<file path="src/rtl/neuron_pkg.sv">
// neuron_pkg: shared types, constants and fixed-point helpers for the
// serial perceptron neuron.
//   neuron_state_t : FSM states {IDLE, MAC, ACT, DONE}
//   ACT_STEP/RELU  : activation mode selector values
//   fx_one         : fixed-point 1.0 (1 << q_n), returned 64 bits wide
//   sat_hi/sat_lo  : signed W-bit clamp limits, returned 128 bits wide
package neuron_pkg;

   typedef enum logic [1:0] {IDLE, MAC, ACT, DONE} neuron_state_t;

   localparam int ACT_STEP = 0;
   localparam int ACT_RELU = 1;

   function automatic logic [63:0] fx_one(input int q_n);
      return 64'd1 << q_n;
   endfunction

   function automatic logic signed [127:0] sat_hi(input int w);
      return (128'sd1 <<< (w - 1)) - 128'sd1;
   endfunction

   function automatic logic signed [127:0] sat_lo(input int w);
      return -(128'sd1 <<< (w - 1));
   endfunction

endpackage

</file>
<file path="src/rtl/neuron_mac_datapath.sv">
// neuron_mac_datapath: operand select, shared signed multiplier with Q_N
// shift, wide accumulator and output saturator.
//   clk, rst      : clock, asynchronous active-high reset
//   clear, en     : accumulator clear (priority) and add-enable
//   idx           : term index; N_INPUTS selects the bias term
//   x_flat/w_flat : registered packed operands, element i at [i*W +: W]
//   wb            : registered bias weight
//   sat_sum       : accumulator clamped to W signed bits
module neuron_mac_datapath
   import neuron_pkg::*;
#(
   parameter int N_INPUTS = 4,
   parameter int W        = 32,
   parameter int Q_N      = 16,
   parameter logic [W-1:0] BIAS = W'(fx_one(Q_N)),
   parameter int IDX_W    = $clog2(N_INPUTS + 1)
) (
   input  logic                    clk,
   input  logic                    rst,
   input  logic                    clear,
   input  logic                    en,
   input  logic [IDX_W-1:0]        idx,
   input  logic [N_INPUTS*W-1:0]   x_flat,
   input  logic [N_INPUTS*W-1:0]   w_flat,
   input  logic [W-1:0]            wb,
   output logic [W-1:0]            sat_sum
);

   // Guard bits cover the worst-case sum of N_INPUTS+1 full-width terms.
   localparam int ACC_W = 2*W + $clog2(N_INPUTS + 1);

   localparam logic signed [127:0]     SAT_HI_WIDE = sat_hi(W);
   localparam logic signed [127:0]     SAT_LO_WIDE = sat_lo(W);
   localparam logic signed [ACC_W-1:0] SAT_HI      = SAT_HI_WIDE[ACC_W-1:0];
   localparam logic signed [ACC_W-1:0] SAT_LO      = SAT_LO_WIDE[ACC_W-1:0];

   logic [W-1:0]              op_a;
   logic [W-1:0]              op_b;
   logic signed [2*W-1:0]     prod;
   logic signed [2*W-1:0]     term;
   logic signed [ACC_W-1:0]   term_ext;
   logic signed [ACC_W-1:0]   acc;

   // NOTE: every signal written in always_comb gets a default first, so no
   // path through the block leaves it unassigned and no latch is inferred.
   always_comb begin
      op_a = BIAS;
      op_b = wb;
      for (int i = 0; i < N_INPUTS; i++) begin
         if (idx == IDX_W'(i)) begin
            op_a = x_flat[i*W +: W];
            op_b = w_flat[i*W +: W];
         end
      end
   end

   // Explicit sign extension keeps the multiply self-contained at 2W bits.
   assign prod     = $signed({{W{op_a[W-1]}}, op_a}) * $signed({{W{op_b[W-1]}}, op_b});
   // Arithmetic shift floors the product (toward minus infinity).
   assign term     = prod >>> Q_N;
   assign term_ext = {{(ACC_W-2*W){term[2*W-1]}}, term};

   // NOTE: sequential state uses non-blocking assignments so every register
   // samples pre-edge values regardless of statement order.
   always_ff @(posedge clk or posedge rst) begin
      if (rst) begin
         acc <= '0;
      end else if (clear) begin
         acc <= '0;
      end else if (en) begin
         acc <= acc + term_ext;
      end
   end

   always_comb begin
      sat_sum = acc[W-1:0];
      if (acc > SAT_HI) begin
         sat_sum = SAT_HI[W-1:0];
      end else if (acc < SAT_LO) begin
         sat_sum = SAT_LO[W-1:0];
      end
   end

endmodule

</file>
<file path="src/rtl/neuron_serial.sv">
// neuron_serial: time-multiplexed perceptron. Captures N_INPUTS x/w pairs
// plus a bias weight, accumulates one product per cycle, saturates,
// activates (step or ReLU) and holds the result until consumed.
//   clk, rst            : clock, asynchronous active-high reset
//   in_valid/in_ready   : operand handshake (ready only in IDLE)
//   x_in, w_in          : packed operands, element i at [i*W +: W]
//   wb                  : bias weight, multiplied by BIAS
//   out_valid/out_ready : result handshake
//   out                 : activated result, signed Q(Q_M).(Q_N)
module neuron_serial
   import neuron_pkg::*;
#(
   parameter int N_INPUTS = 4,
   parameter int SIGN     = 1,
   parameter int Q_M      = 15,
   parameter int Q_N      = 16,
   parameter logic [SIGN+Q_M+Q_N-1:0] BIAS = (SIGN+Q_M+Q_N)'(fx_one(Q_N)),
   parameter int ACT_MODE = ACT_RELU
) (
   input  logic                                  clk,
   input  logic                                  rst,
   input  logic                                  in_valid,
   output logic                                  in_ready,
   input  logic [N_INPUTS*(SIGN+Q_M+Q_N)-1:0]    x_in,
   input  logic [N_INPUTS*(SIGN+Q_M+Q_N)-1:0]    w_in,
   input  logic [SIGN+Q_M+Q_N-1:0]               wb,
   output logic                                  out_valid,
   input  logic                                  out_ready,
   output logic [SIGN+Q_M+Q_N-1:0]               out
);

   localparam int W     = SIGN + Q_M + Q_N;
   localparam int IDX_W = $clog2(N_INPUTS + 1);
   localparam logic [IDX_W-1:0] IDX_LAST = IDX_W'(N_INPUTS);
   localparam logic [63:0]      ONE_WIDE = fx_one(Q_N);
   localparam logic [W-1:0]     ONE      = ONE_WIDE[W-1:0];

   neuron_state_t           state;
   logic [IDX_W-1:0]        idx;
   logic [N_INPUTS*W-1:0]   x_reg;
   logic [N_INPUTS*W-1:0]   w_reg;
   logic [W-1:0]            wb_reg;
   logic [W-1:0]            sat_sum;
   logic [W-1:0]            act_value;
   logic                    acc_clear;
   logic                    acc_en;

   // Clear lands on the accept edge so the first MAC edge starts from zero.
   assign acc_clear = (state == IDLE) && in_valid;
   assign acc_en    = (state == MAC);

   neuron_mac_datapath #(
      .N_INPUTS (N_INPUTS),
      .W        (W),
      .Q_N      (Q_N),
      .BIAS     (BIAS),
      .IDX_W    (IDX_W)
   ) u_datapath (
      .clk     (clk),
      .rst     (rst),
      .clear   (acc_clear),
      .en      (acc_en),
      .idx     (idx),
      .x_flat  (x_reg),
      .w_flat  (w_reg),
      .wb      (wb_reg),
      .sat_sum (sat_sum)
   );

   always_comb begin
      act_value = '0;
      if (!sat_sum[W-1]) begin
         act_value = (ACT_MODE == ACT_STEP) ? ONE : sat_sum;
      end
   end

   always_ff @(posedge clk or posedge rst) begin
      if (rst) begin
         state     <= IDLE;
         idx       <= '0;
         // NOTE: operand registers are plain flops, not a RAM, so resetting
         // them is cheap and keeps simulation free of X after reset.
         x_reg     <= '0;
         w_reg     <= '0;
         wb_reg    <= '0;
         out       <= '0;
         out_valid <= 1'b0;
         in_ready  <= 1'b1;
      end else begin
         case (state)
            IDLE: begin
               if (in_valid) begin
                  x_reg    <= x_in;
                  w_reg    <= w_in;
                  wb_reg   <= wb;
                  idx      <= '0;
                  in_ready <= 1'b0;
                  state    <= MAC;
               end
            end
            MAC: begin
               idx <= idx + IDX_W'(1);
               if (idx == IDX_LAST) begin
                  state <= ACT;
               end
            end
            ACT: begin
               out       <= act_value;
               out_valid <= 1'b1;
               state     <= DONE;
            end
            DONE: begin
               if (out_ready) begin
                  out_valid <= 1'b0;
                  in_ready  <= 1'b1;
                  state     <= IDLE;
               end
            end
            default: state <= IDLE;
         endcase
      end
   end

endmodule

</file>
<file path="config.mk">
export PLATFORM = asap7
export DESIGN_NAME = neuron_serial
export DESIGN_NICKNAME = d
export VERILOG_FILES = /design/src/rtl/neuron_pkg.sv /design/src/rtl/neuron_mac_datapath.sv /design/src/rtl/neuron_serial.sv
export SDC_FILE = /design/constraint.sdc
export NUM_CORES = 2
export LEC_CHECK = 0
export BUFFER_PORTS_ARGS = -buffer_cell BUFx2_ASAP7_75t_R
export CORE_MARGIN = 2.5
export CORE_UTILIZATION = 45
export CORNER = TC
export CTS_CLUSTER_SIZE = 24
export DETAILED_ROUTE_END_ITERATION = 10
export PLACE_DENSITY_LB_ADDON = 0.05
export SLEW_MARGIN = 40
export SYNTH_ARGS = -nofsm -noshare
export SYNTH_HDL_FRONTEND = slang
export SYNTH_SLANG_ARGS = --single-unit
</file>
<file path="constraint.sdc">
# times in ps, capacitances in fF
create_clock -name clk -period 4240 [get_ports clk]
set_clock_uncertainty 10 [all_clocks]
set_input_delay 848 -clock clk [delete_from_list [all_inputs] [get_ports clk]]
set_output_delay 848 -clock clk [all_outputs]
set_load 3 [all_outputs]
</file>
<file path="asap7_excerpts/config.mk">
# Excerpt of asap7/config.mk
# A value set with ?= is a default, which the design's own settings replace.
export DONT_USE_CELLS          = *x1p*_ASAP7* *xp*_ASAP7*
export DONT_USE_CELLS          += SDF* ICG*
export IO_PLACER_H             ?= M4
export IO_PLACER_V             ?= M5
export PLACE_DENSITY ?= 0.60
export MIN_ROUTING_LAYER       ?= M2
export MIN_CLK_ROUTING_LAYER   ?= M4
export MAX_ROUTING_LAYER       ?= M7
</file>
<file path="asap7_excerpts/tech.lef">
# Excerpt of asap7/lef/asap7_tech_1x_201209.lef
LAYER M1
  TYPE ROUTING ;
  DIRECTION VERTICAL ;
  PITCH 0.036 ;
  WIDTH 0.018 ;
END M1
LAYER M2
  TYPE ROUTING ;
  DIRECTION HORIZONTAL ;
  WIDTH 0.018 ;
  PITCH 0.045 0.036 ;
END M2
LAYER M3
  TYPE ROUTING ;
  DIRECTION VERTICAL ;
  PITCH 0.036 ;
  WIDTH 0.018 ;
END M3
LAYER M4
  TYPE ROUTING ;
  DIRECTION HORIZONTAL ;
  PITCH 0.048 ;
  WIDTH 0.024 ;
END M4
LAYER M5
  TYPE ROUTING ;
  DIRECTION VERTICAL ;
  PITCH 0.048 ;
  WIDTH 0.024 ;
END M5
LAYER M6
  TYPE ROUTING ;
  DIRECTION HORIZONTAL ;
  PITCH 0.064 ;
  WIDTH 0.032 ;
END M6
LAYER M7
  TYPE ROUTING ;
  DIRECTION VERTICAL ;
  PITCH 0.064 ;
  WIDTH 0.032 ;
  TYPE ROUTING ;
  DIRECTION VERTICAL ;
END M7
# Excerpt of asap7/lef/asap7sc7p5t_28_R_1x_220121a.lef
SITE asap7sc7p5t
  CLASS CORE ;
  SIZE 0.054 BY 0.270 ;
END asap7sc7p5t
</file>
<file path="asap7_excerpts/setRC.tcl">
# Excerpt of asap7/setRC.tcl
# Resistance in kohm and capacitance in fF, per um of wire. Final timing uses extracted values instead.
set_layer_rc -layer M2 -resistance 4.62311E-02 -capacitance 1.84542E-01
set_layer_rc -layer M3 -resistance 3.63251E-02 -capacitance 1.53955E-01
set_layer_rc -layer M4 -resistance 2.03083E-02 -capacitance 1.89434E-01
set_layer_rc -layer M5 -resistance 1.93005E-02 -capacitance 1.71593E-01
set_layer_rc -layer M6 -resistance 1.18619E-02 -capacitance 1.76146E-01
set_layer_rc -layer M7 -resistance 1.25311E-02 -capacitance 1.47030E-01
set_wire_rc -signal -resistance 3.23151E-02 -capacitance 1.73323E-01
set_wire_rc -clock -resistance 5.13971E-02 -capacitance 1.44549E-01
</file>
<file path="asap7_excerpts/cells.lib">
/* An excerpt, not the whole library; the values are those that the flow read. It holds, for a
   selection of cell families, the type with the most total area after synthesis. It also covers
   part of the worst setup path after synthesis. Some of that path's arcs have their delay table,
   with only the index points near the path's slews and loads. Of an arc's conditions, only those
   that set its delay on the path are kept. Further tables are examples, with their first few index
   points only. Units and nominal conditions, the same in each file, are given once. Everything else
   is left out. */
/* asap7/lib/NLDM/asap7sc7p5t_INVBUF_RVT_TT_nldm_220122.lib.gz */
library (asap7sc7p5t_INVBUF_RVT_TT_nldm_211120) {
  delay_model : table_lookup;
  capacitive_load_unit (1,ff);
  leakage_power_unit : "1pW";
  time_unit : "1ps";
  voltage_unit : "1V";
  nom_temperature : 25;
  nom_voltage : 0.7;
  operating_conditions (PVT_0P7V_25C) {
    process : 1;
    temperature : 25;
    voltage : 0.7;
  }
  cell (INVx1_ASAP7_75t_R) {
    area : 0.04374;
    leakage_power () {
      value : 51.1588;
    }
    pin (Y) {
      direction : output;
      function : "!A";
    }
    pin (A) {
      direction : input;
      capacitance : 0.619928;
    }
  }
}
/* asap7/lib/NLDM/asap7sc7p5t_OA_RVT_TT_nldm_211120.lib.gz */
library (asap7sc7p5t_OA_RVT_TT_nldm_211120) {
  lu_table_template (delay_template_7x7_x1) {
    variable_1 : input_net_transition;
    variable_2 : total_output_net_capacitance;
  }
  cell (OAI21x1_ASAP7_75t_R) {
    area : 0.11664;
    pin (Y) {
      direction : output;
      function : "(!A1 * !A2) + (!B)";
      timing () {
        related_pin : "B";
        timing_sense : negative_unate;
        timing_type : combinational;
        when : "(!A1 * A2)";
        cell_fall (delay_template_7x7_x1) {
          index_1 ("10, 20");
          index_2 ("2.88, 5.76, 11.52");
          values ( \
            "16.1018, 24.424, 40.7615", \
            "19.373, 27.5656, 44.0847" \
          );
        }
      }
    }
    pin (A1) {
      direction : input;
      capacitance : 1.1124;
    }
    pin (A2) {
      direction : input;
      capacitance : 0.952497;
    }
    pin (B) {
      direction : input;
      capacitance : 1.25069;
    }
  }
}
/* asap7/lib/NLDM/asap7sc7p5t_SEQ_RVT_TT_nldm_220123.lib */
library (asap7sc7p5t_SEQ_RVT_TT_nldm_220123) {
  lu_table_template (delay_template_7x7) {
    variable_1 : input_net_transition;
    variable_2 : total_output_net_capacitance;
  }
  cell (DFFASRHQNx1_ASAP7_75t_R) {
    area : 0.37908;
    leakage_power () {
      value : 288.555;
    }
    pin (QN) {
      direction : output;
      function : "IQN";
      timing () {
        related_pin : "CLK";
        timing_sense : non_unate;
        timing_type : rising_edge;
        cell_fall (delay_template_7x7) {
          index_1 ("5, 10");
          index_2 ("1.44, 2.88");
          values ( \
            "58.133, 67.2161", \
            "59.8579, 68.9454" \
          );
        }
      }
    }
    pin (CLK) {
      direction : input;
      capacitance : 0.462899;
    }
    pin (D) {
      direction : input;
      capacitance : 0.561679;
    }
    pin (RESETN) {
      direction : input;
      capacitance : 0.73979;
    }
    pin (SETN) {
      direction : input;
      capacitance : 1.07945;
    }
    ff (IQN,IQNN) {
      clear : "!SETN";
      clocked_on : "CLK";
      next_state : "!D";
      preset : "!RESETN";
    }
  }
}
/* asap7/lib/NLDM/asap7sc7p5t_SIMPLE_RVT_TT_nldm_211120.lib.gz */
library (asap7sc7p5t_SIMPLE_RVT_TT_nldm_211120) {
  lu_table_template (delay_template_7x7_x1) {
    variable_1 : input_net_transition;
    variable_2 : total_output_net_capacitance;
  }
  power_lut_template (power_template_7x7_x1) {
    variable_1 : input_transition_time;
    variable_2 : total_output_net_capacitance;
  }
  cell (AND2x2_ASAP7_75t_R) {
    area : 0.08748;
    leakage_power () {
      value : 149.786;
    }
    pin (Y) {
      direction : output;
      function : "(A * B)";
    }
    pin (A) {
      direction : input;
      capacitance : 0.483326;
    }
    pin (B) {
      direction : input;
      capacitance : 0.526322;
    }
  }
  cell (FAx1_ASAP7_75t_R) {
    area : 0.20412;
    leakage_power () {
      value : 212.189;
    }
    pin (CON) {
      direction : output;
      function : "(!A * !B) + (!A * !CI) + (!B * !CI)";
      internal_power () {
        related_pin : "CI";
        when : "(!A * B)";
        rise_power (power_template_7x7_x1) {
          index_1 ("5, 10, 20");
          index_2 ("0.72, 1.44");
          values ( \
            "0.210659, 0.211477", \
            "0.209169, 0.209889", \
            "0.204622, 0.206806" \
          );
        }
      }
    }
    pin (SN) {
      direction : output;
      function : "(A * B * !CI) + (A * !B * CI) + (!A * B * CI) + (!A * !B * !CI)";
    }
    pin (A) {
      direction : input;
      capacitance : 1.82696;
    }
    pin (B) {
      direction : input;
      capacitance : 1.99671;
    }
    pin (CI) {
      direction : input;
      capacitance : 1.49446;
    }
  }
  cell (NAND2x1_ASAP7_75t_R) {
    area : 0.08748;
    leakage_power () {
      value : 91.2355;
    }
    pin (Y) {
      direction : output;
      function : "(!A) + (!B)";
    }
    pin (A) {
      direction : input;
      capacitance : 0.990183;
    }
    pin (B) {
      direction : input;
      capacitance : 0.990331;
    }
  }
  cell (NAND2x2_ASAP7_75t_R) {
    area : 0.1458;
    pin (Y) {
      direction : output;
      function : "(!A) + (!B)";
      timing () {
        related_pin : "A";
        timing_sense : negative_unate;
        timing_type : combinational;
        cell_rise (delay_template_7x7_x1) {
          index_1 ("20, 40");
          index_2 ("2.88, 5.76, 11.52");
          values ( \
            "18.69, 24.5359, 36.0475", \
            "25.2834, 32.0861, 43.7188" \
          );
        }
      }
    }
    pin (A) {
      direction : input;
      capacitance : 1.92205;
    }
    pin (B) {
      direction : input;
      capacitance : 2.03952;
    }
  }
  cell (OR3x1_ASAP7_75t_R) {
    area : 0.08748;
    pin (Y) {
      direction : output;
      function : "(A) + (B) + (C)";
      timing () {
        related_pin : "C";
        timing_sense : positive_unate;
        timing_type : combinational;
        cell_fall (delay_template_7x7_x1) {
          index_1 ("10, 20, 40");
          index_2 ("0.72, 1.44, 2.88");
          values ( \
            "29.074, 32.6708, 38.621", \
            "31.1625, 34.7543, 40.6799", \
            "34.8504, 38.4776, 44.4442" \
          );
        }
      }
    }
    pin (A) {
      direction : input;
      capacitance : 0.591509;
    }
    pin (B) {
      direction : input;
      capacitance : 0.553062;
    }
    pin (C) {
      direction : input;
      capacitance : 0.553348;
    }
  }
}
</file>
The excerpt's cells in the synthesized netlist

Cells by type:

| cell                          | count | area of all instances (um2) |
|---|---|---|
| FAx1                          | 1019  | 207.998 |
| DFFASRHQNx1                   | 393   | 148.978 |
| INVx1                         | 1898  | 83.019 |
| AND2x2                        | 832   | 72.783 |
| NAND2x1                       | 744   | 65.085 |
| OAI21x1                       | 133   | 15.513 |
| OR3x1                         | 147   | 12.860 |
| NAND2x2                       | 3     | 0.437 |
| types not in the excerpt (43) | 2789  | 314.097 |
| total                         | 7958  | 920.771 |

Slew, load and delay along the worst setup path after synthesis

Ideal clock, no wire load.

Path type: register -> register
Launch clock arrival: 0.0 ps

Arcs:

| cell              | timing arc | edge in and out | input slew (ps) | load capacitance (fF) | cell delay (ps) |
|---|---|---|---|---|---|
| DFFASRHQNx1       | CLK->QN    | rise->fall      | 0.0             | 2.71                  | 64.4 |
| BUFx6f            | A->Y       | fall->fall      | 37.0            | 10.03                 | 31.5 |
| BUFx6f            | A->Y       | fall->fall      | 16.8            | 7.63                  | 23.6 |
| BUFx3             | A->Y       | fall->fall      | 13.4            | 7.58                  | 27.7 |
| NAND2x2           | A->Y       | fall->rise      | 21.4            | 8.19                  | 29.9 |
| OA222x2           | A2->Y      | rise->rise      | 43.8            | 1.82                  | 45.6 |
| OAI21x1           | B->Y       | rise->fall      | 17.6            | 5.74                  | 26.7 |
| BUFx2             | A->Y       | fall->fall      | 41.5            | 6.76                  | 40.7 |
| BUFx2             | A->Y       | fall->fall      | 27.5            | 6.62                  | 36.0 |
| BUFx2             | A->Y       | fall->fall      | 26.7            | 5.81                  | 34.3 |
| BUFx2             | A->Y       | fall->fall      | 24.1            | 7.60                  | 36.5 |
| AND2x2            | A->Y       | fall->fall      | 29.8            | 9.48                  | 43.4 |
| [... 22 more ...] | n/a        | n/a             | n/a             | n/a                   | n/a |
| OA211x2           | B->Y       | fall->fall      | 6.7             | 0.55                  | 33.2 |
| OR3x1             | C->Y       | fall->fall      | 12.5            | 0.96                  | 30.8 |
| XOR2x2            | B->Y       | fall->fall      | 13.6            | 5.20                  | 37.0 |
| XNOR2x1           | B->Y       | fall->fall      | 24.2            | 4.24                  | 34.8 |
| OR5x1             | E->Y       | fall->fall      | 33.7            | 2.81                  | 62.1 |
| OR2x2             | B->Y       | fall->fall      | 31.1            | 1.07                  | 29.7 |
| OR3x1             | C->Y       | fall->fall      | 10.5            | 0.95                  | 30.3 |
| OAI21x1           | A2->Y      | fall->rise      | 13.7            | 2.94                  | 21.4 |
| OR5x1             | C->Y       | rise->rise      | 33.8            | 1.52                  | 31.0 |
| AND3x1            | C->Y       | rise->rise      | 18.2            | 0.58                  | 25.0 |
| OA21x2            | A2->Y      | rise->rise      | 12.0            | 0.57                  | 20.4 |
| AO21x2            | B->Y       | rise->rise      | 9.3             | 0.56                  | 15.2 |

Arrival: 1630.0 ps
Required time: 4211.1 ps
Path slack: 2581.2 ps

==> metrics <==
outcome=finished clean; Setup TNS=0 ps; Slew Limit Fails=0; global-route wire length before repair=roughly 38 mm; DR iter-0 viols=1,436; vias in the first global route=approximately 63,000; synthesized area per cell=between 0.1 and 0.15 µm²; WL M4=~2.5 mm; synth-to-layout area growth=6.68%; cts hold-fix bufs=0; largest net degree at the start of global routing=104; Max Cap Viol=0; sequential cell area fraction in the yosys report=16.2%; Gate Count Post-Synth=roughly 8,000; max_slew headroom=between 30% and 40%; CTS resizes=0; DRC violations left=0; M3 wire length=roughly 13 mm; Clock Latency Late Sink=99 ps; FILL cells=11,417; worst path required time=4307 ps; Post-CTS Setup Inserts=0; Initial Util=45.5%; GR Util All Layers=11.9%; critical path class=register to register; area of the multi-input gates=658 µm²; CTS tree=done; Routed WL=about 25 mm; ANT nets after route=0; period utilisation layout=45.0%; Synth warnings=1; Final min period=1908 ps; row count=166; Worst Path Arrival=1975 ps; Routed wire per std cell=2.85 µm; highest-count cells in the layout ignoring fill and taps=1,897 x INVx1, 1,019 x FAx1, 832 x AND2x2, 744 x NAND2x1, 425 x OA21x2; most common cell after layout, fill and taps aside=INVx1; Clock Root Buffer=BUFx16f; maximum fanout along the worst path=36; # setup viols final=0; Hold Fails Final Rpt=0; CTS Buffer Depth=3; Vias=66,978; DR vias/cell=7.53; ys async rst share=100%; I/O pin count=326; RSZ-0062 raised after global routing=no; wl on M2=8.74 mm; biggest cell delay along the critical path=125 ps; Critical-path top delay cell=FAx1; DP HPWL=20.4 mm; Setup crit end kind=register; Unique masters post-synth=51; main flop type after synthesis=DFFASRHQNx1; I/O Buffers=324; GPL Wtd Cong=~0.6; DIE AREA=0.00252 mm²; fmax=524 MHz; register bit count reported by yosys=393; Syn Std Cell Area=921 µm²; htree depth=1; share of layout cells above drive strength 1=32.6%; Worst Setup Start Kind=register; FF/Latch Area=149 µm²; final net count=9,767; Sink Count=393; gr ovfl total=0; area of the core=about 0.002 mm²; Worst Hold Class=register to register; drt first pass iters=6; Die Y=50.2 µm; Slew @ Worst Pin=209 ps; Clk pin slew, worst setup/hold paths=around 19 ps; Ant. Diodes=0; total CTS buffers=25; Die X=50.2 µm
[Yosys cell counts, drive strengths merged, types with 12 or more instances]
master | number | area, µm²
OA211 | 132 | 15.4
AOI21 | 82 | 9.56
BUF | 418 | 31.1
OA21 | 425 | 43.4
MAJ | 134 | 17.6
NOR2 | 165 | 14.5
DFFASRHQN | 393 | 149
OAI22 | 19 | 2.77
XNOR2 | 293 | 47.2
INV | 1899 | 83.1
OR2 | 160 | 14.0
AO211 | 34 | 7.93
NAND2 | 747 | 65.5
NOR3 | 14 | 2.25
AO21 | 245 | 21.5
OR5 | 14 | 1.63
AO32 | 24 | 2.80
NAND3 | 14 | 2.25
OA222 | 19 | 3.32
OAI21 | 133 | 15.5
AOI211 | 26 | 4.55
AO31 | 19 | 4.43
AO221 | 48 | 7.03
FA | 1019 | 208
XOR2 | 134 | 21.5
AND4 | 51 | 5.21
OR4 | 54 | 5.51
OR3 | 147 | 12.9
OA31 | 23 | 5.03
AND5 | 12 | 1.40
AND2 | 834 | 73.1
AND3 | 193 | 16.9
[cell type report]
| cell class | count | share of cell area (%) |
|---|---|---|
| clock buffers | 32 | 1.18 |
| clock inverters | 12 | 0.191 |
| inverters | 1899 | 8.47 |
| multi-input cells | 5246 | 66.9 |
| flip-flops and latches | 393 | 15.2 |
| well taps | 416 | 1.23 |
| tie cells | 394 | 1.75 |
| repair buffers | 497 | 5.06 |
[cell families after synthesis]
kind of cell	synth area share [%]
simple gates	23.4
buf+inv	12.4
fa+ha+maj	24.5
other cells	0.00950
flops	16.2
xor+xnor	7.46
compound gates	16.1
[worst max-delay path, delay by kind of cell (launching register included)]
kind	cells	cell delay [ps]
XOR/XNOR	5	226
AND/OR/NAND/NOR	10	410
flip-flops	1	122
AO/OA/AOI/OAI	7	195
buffers and inverters	12	389
adder cells (fa/ha/maj)	7	481
[through the flow]
step           worst slack [ps]  std cells  hold WS [ps]  utilization, %  instance area [µm²]
2_1_floorplan              1892       8350          46.0               -                  938
3_3_place_gp               2179       8761          47.6            47.0                  951
5_1_grt                    2250       8889          48.6            48.5                  982
3_5_place_dp               2216       8807          48.1            47.4                  959
6_report                   2332       8889          47.2            48.5                  982
4_1_cts                    2228       8851          47.9            48.0                  972
[layer usage]
layer / track usage, % / vias to the layer above / part of all wire, %
M7: 0 / - / 0
M6: 0 / 0 / 0.055
M5: 2.25 / 6 / 3.2
M4: 3.69 / 388 / 10
M3: 25.9 / 3739 / 52
M2: 25.8 / 40162 / 34
M1: - / 22683 / -
[path summary, 6_finish.rpt]
path	slack, ps	cells past startpoint	end	startpoint
max in group asynchronous	3052	7	x_reg[99]$_DFFE_PP0P_	rst
setup / recovery	2332	41	u_datapath.acc[56]$_DFFE_PP0P_	idx[0]$_DFFE_PP0P_
hold reg to reg	47	1	out[28]$_DFFE_PP0P_	out[28]$_DFFE_PP0P_
hold / removal	47	1	out[28]$_DFFE_PP0P_	out[28]$_DFFE_PP0P_
setup reg to reg	2332	41	u_datapath.acc[56]$_DFFE_PP0P_	idx[0]$_DFFE_PP0P_
min in group asynchronous	740	2	out[6]$_DFFE_PP0P_	rst
Power is left out: the tool's default activity adds up to more than one toggle a clock period on the data nets, which glitch-free logic cannot reach.
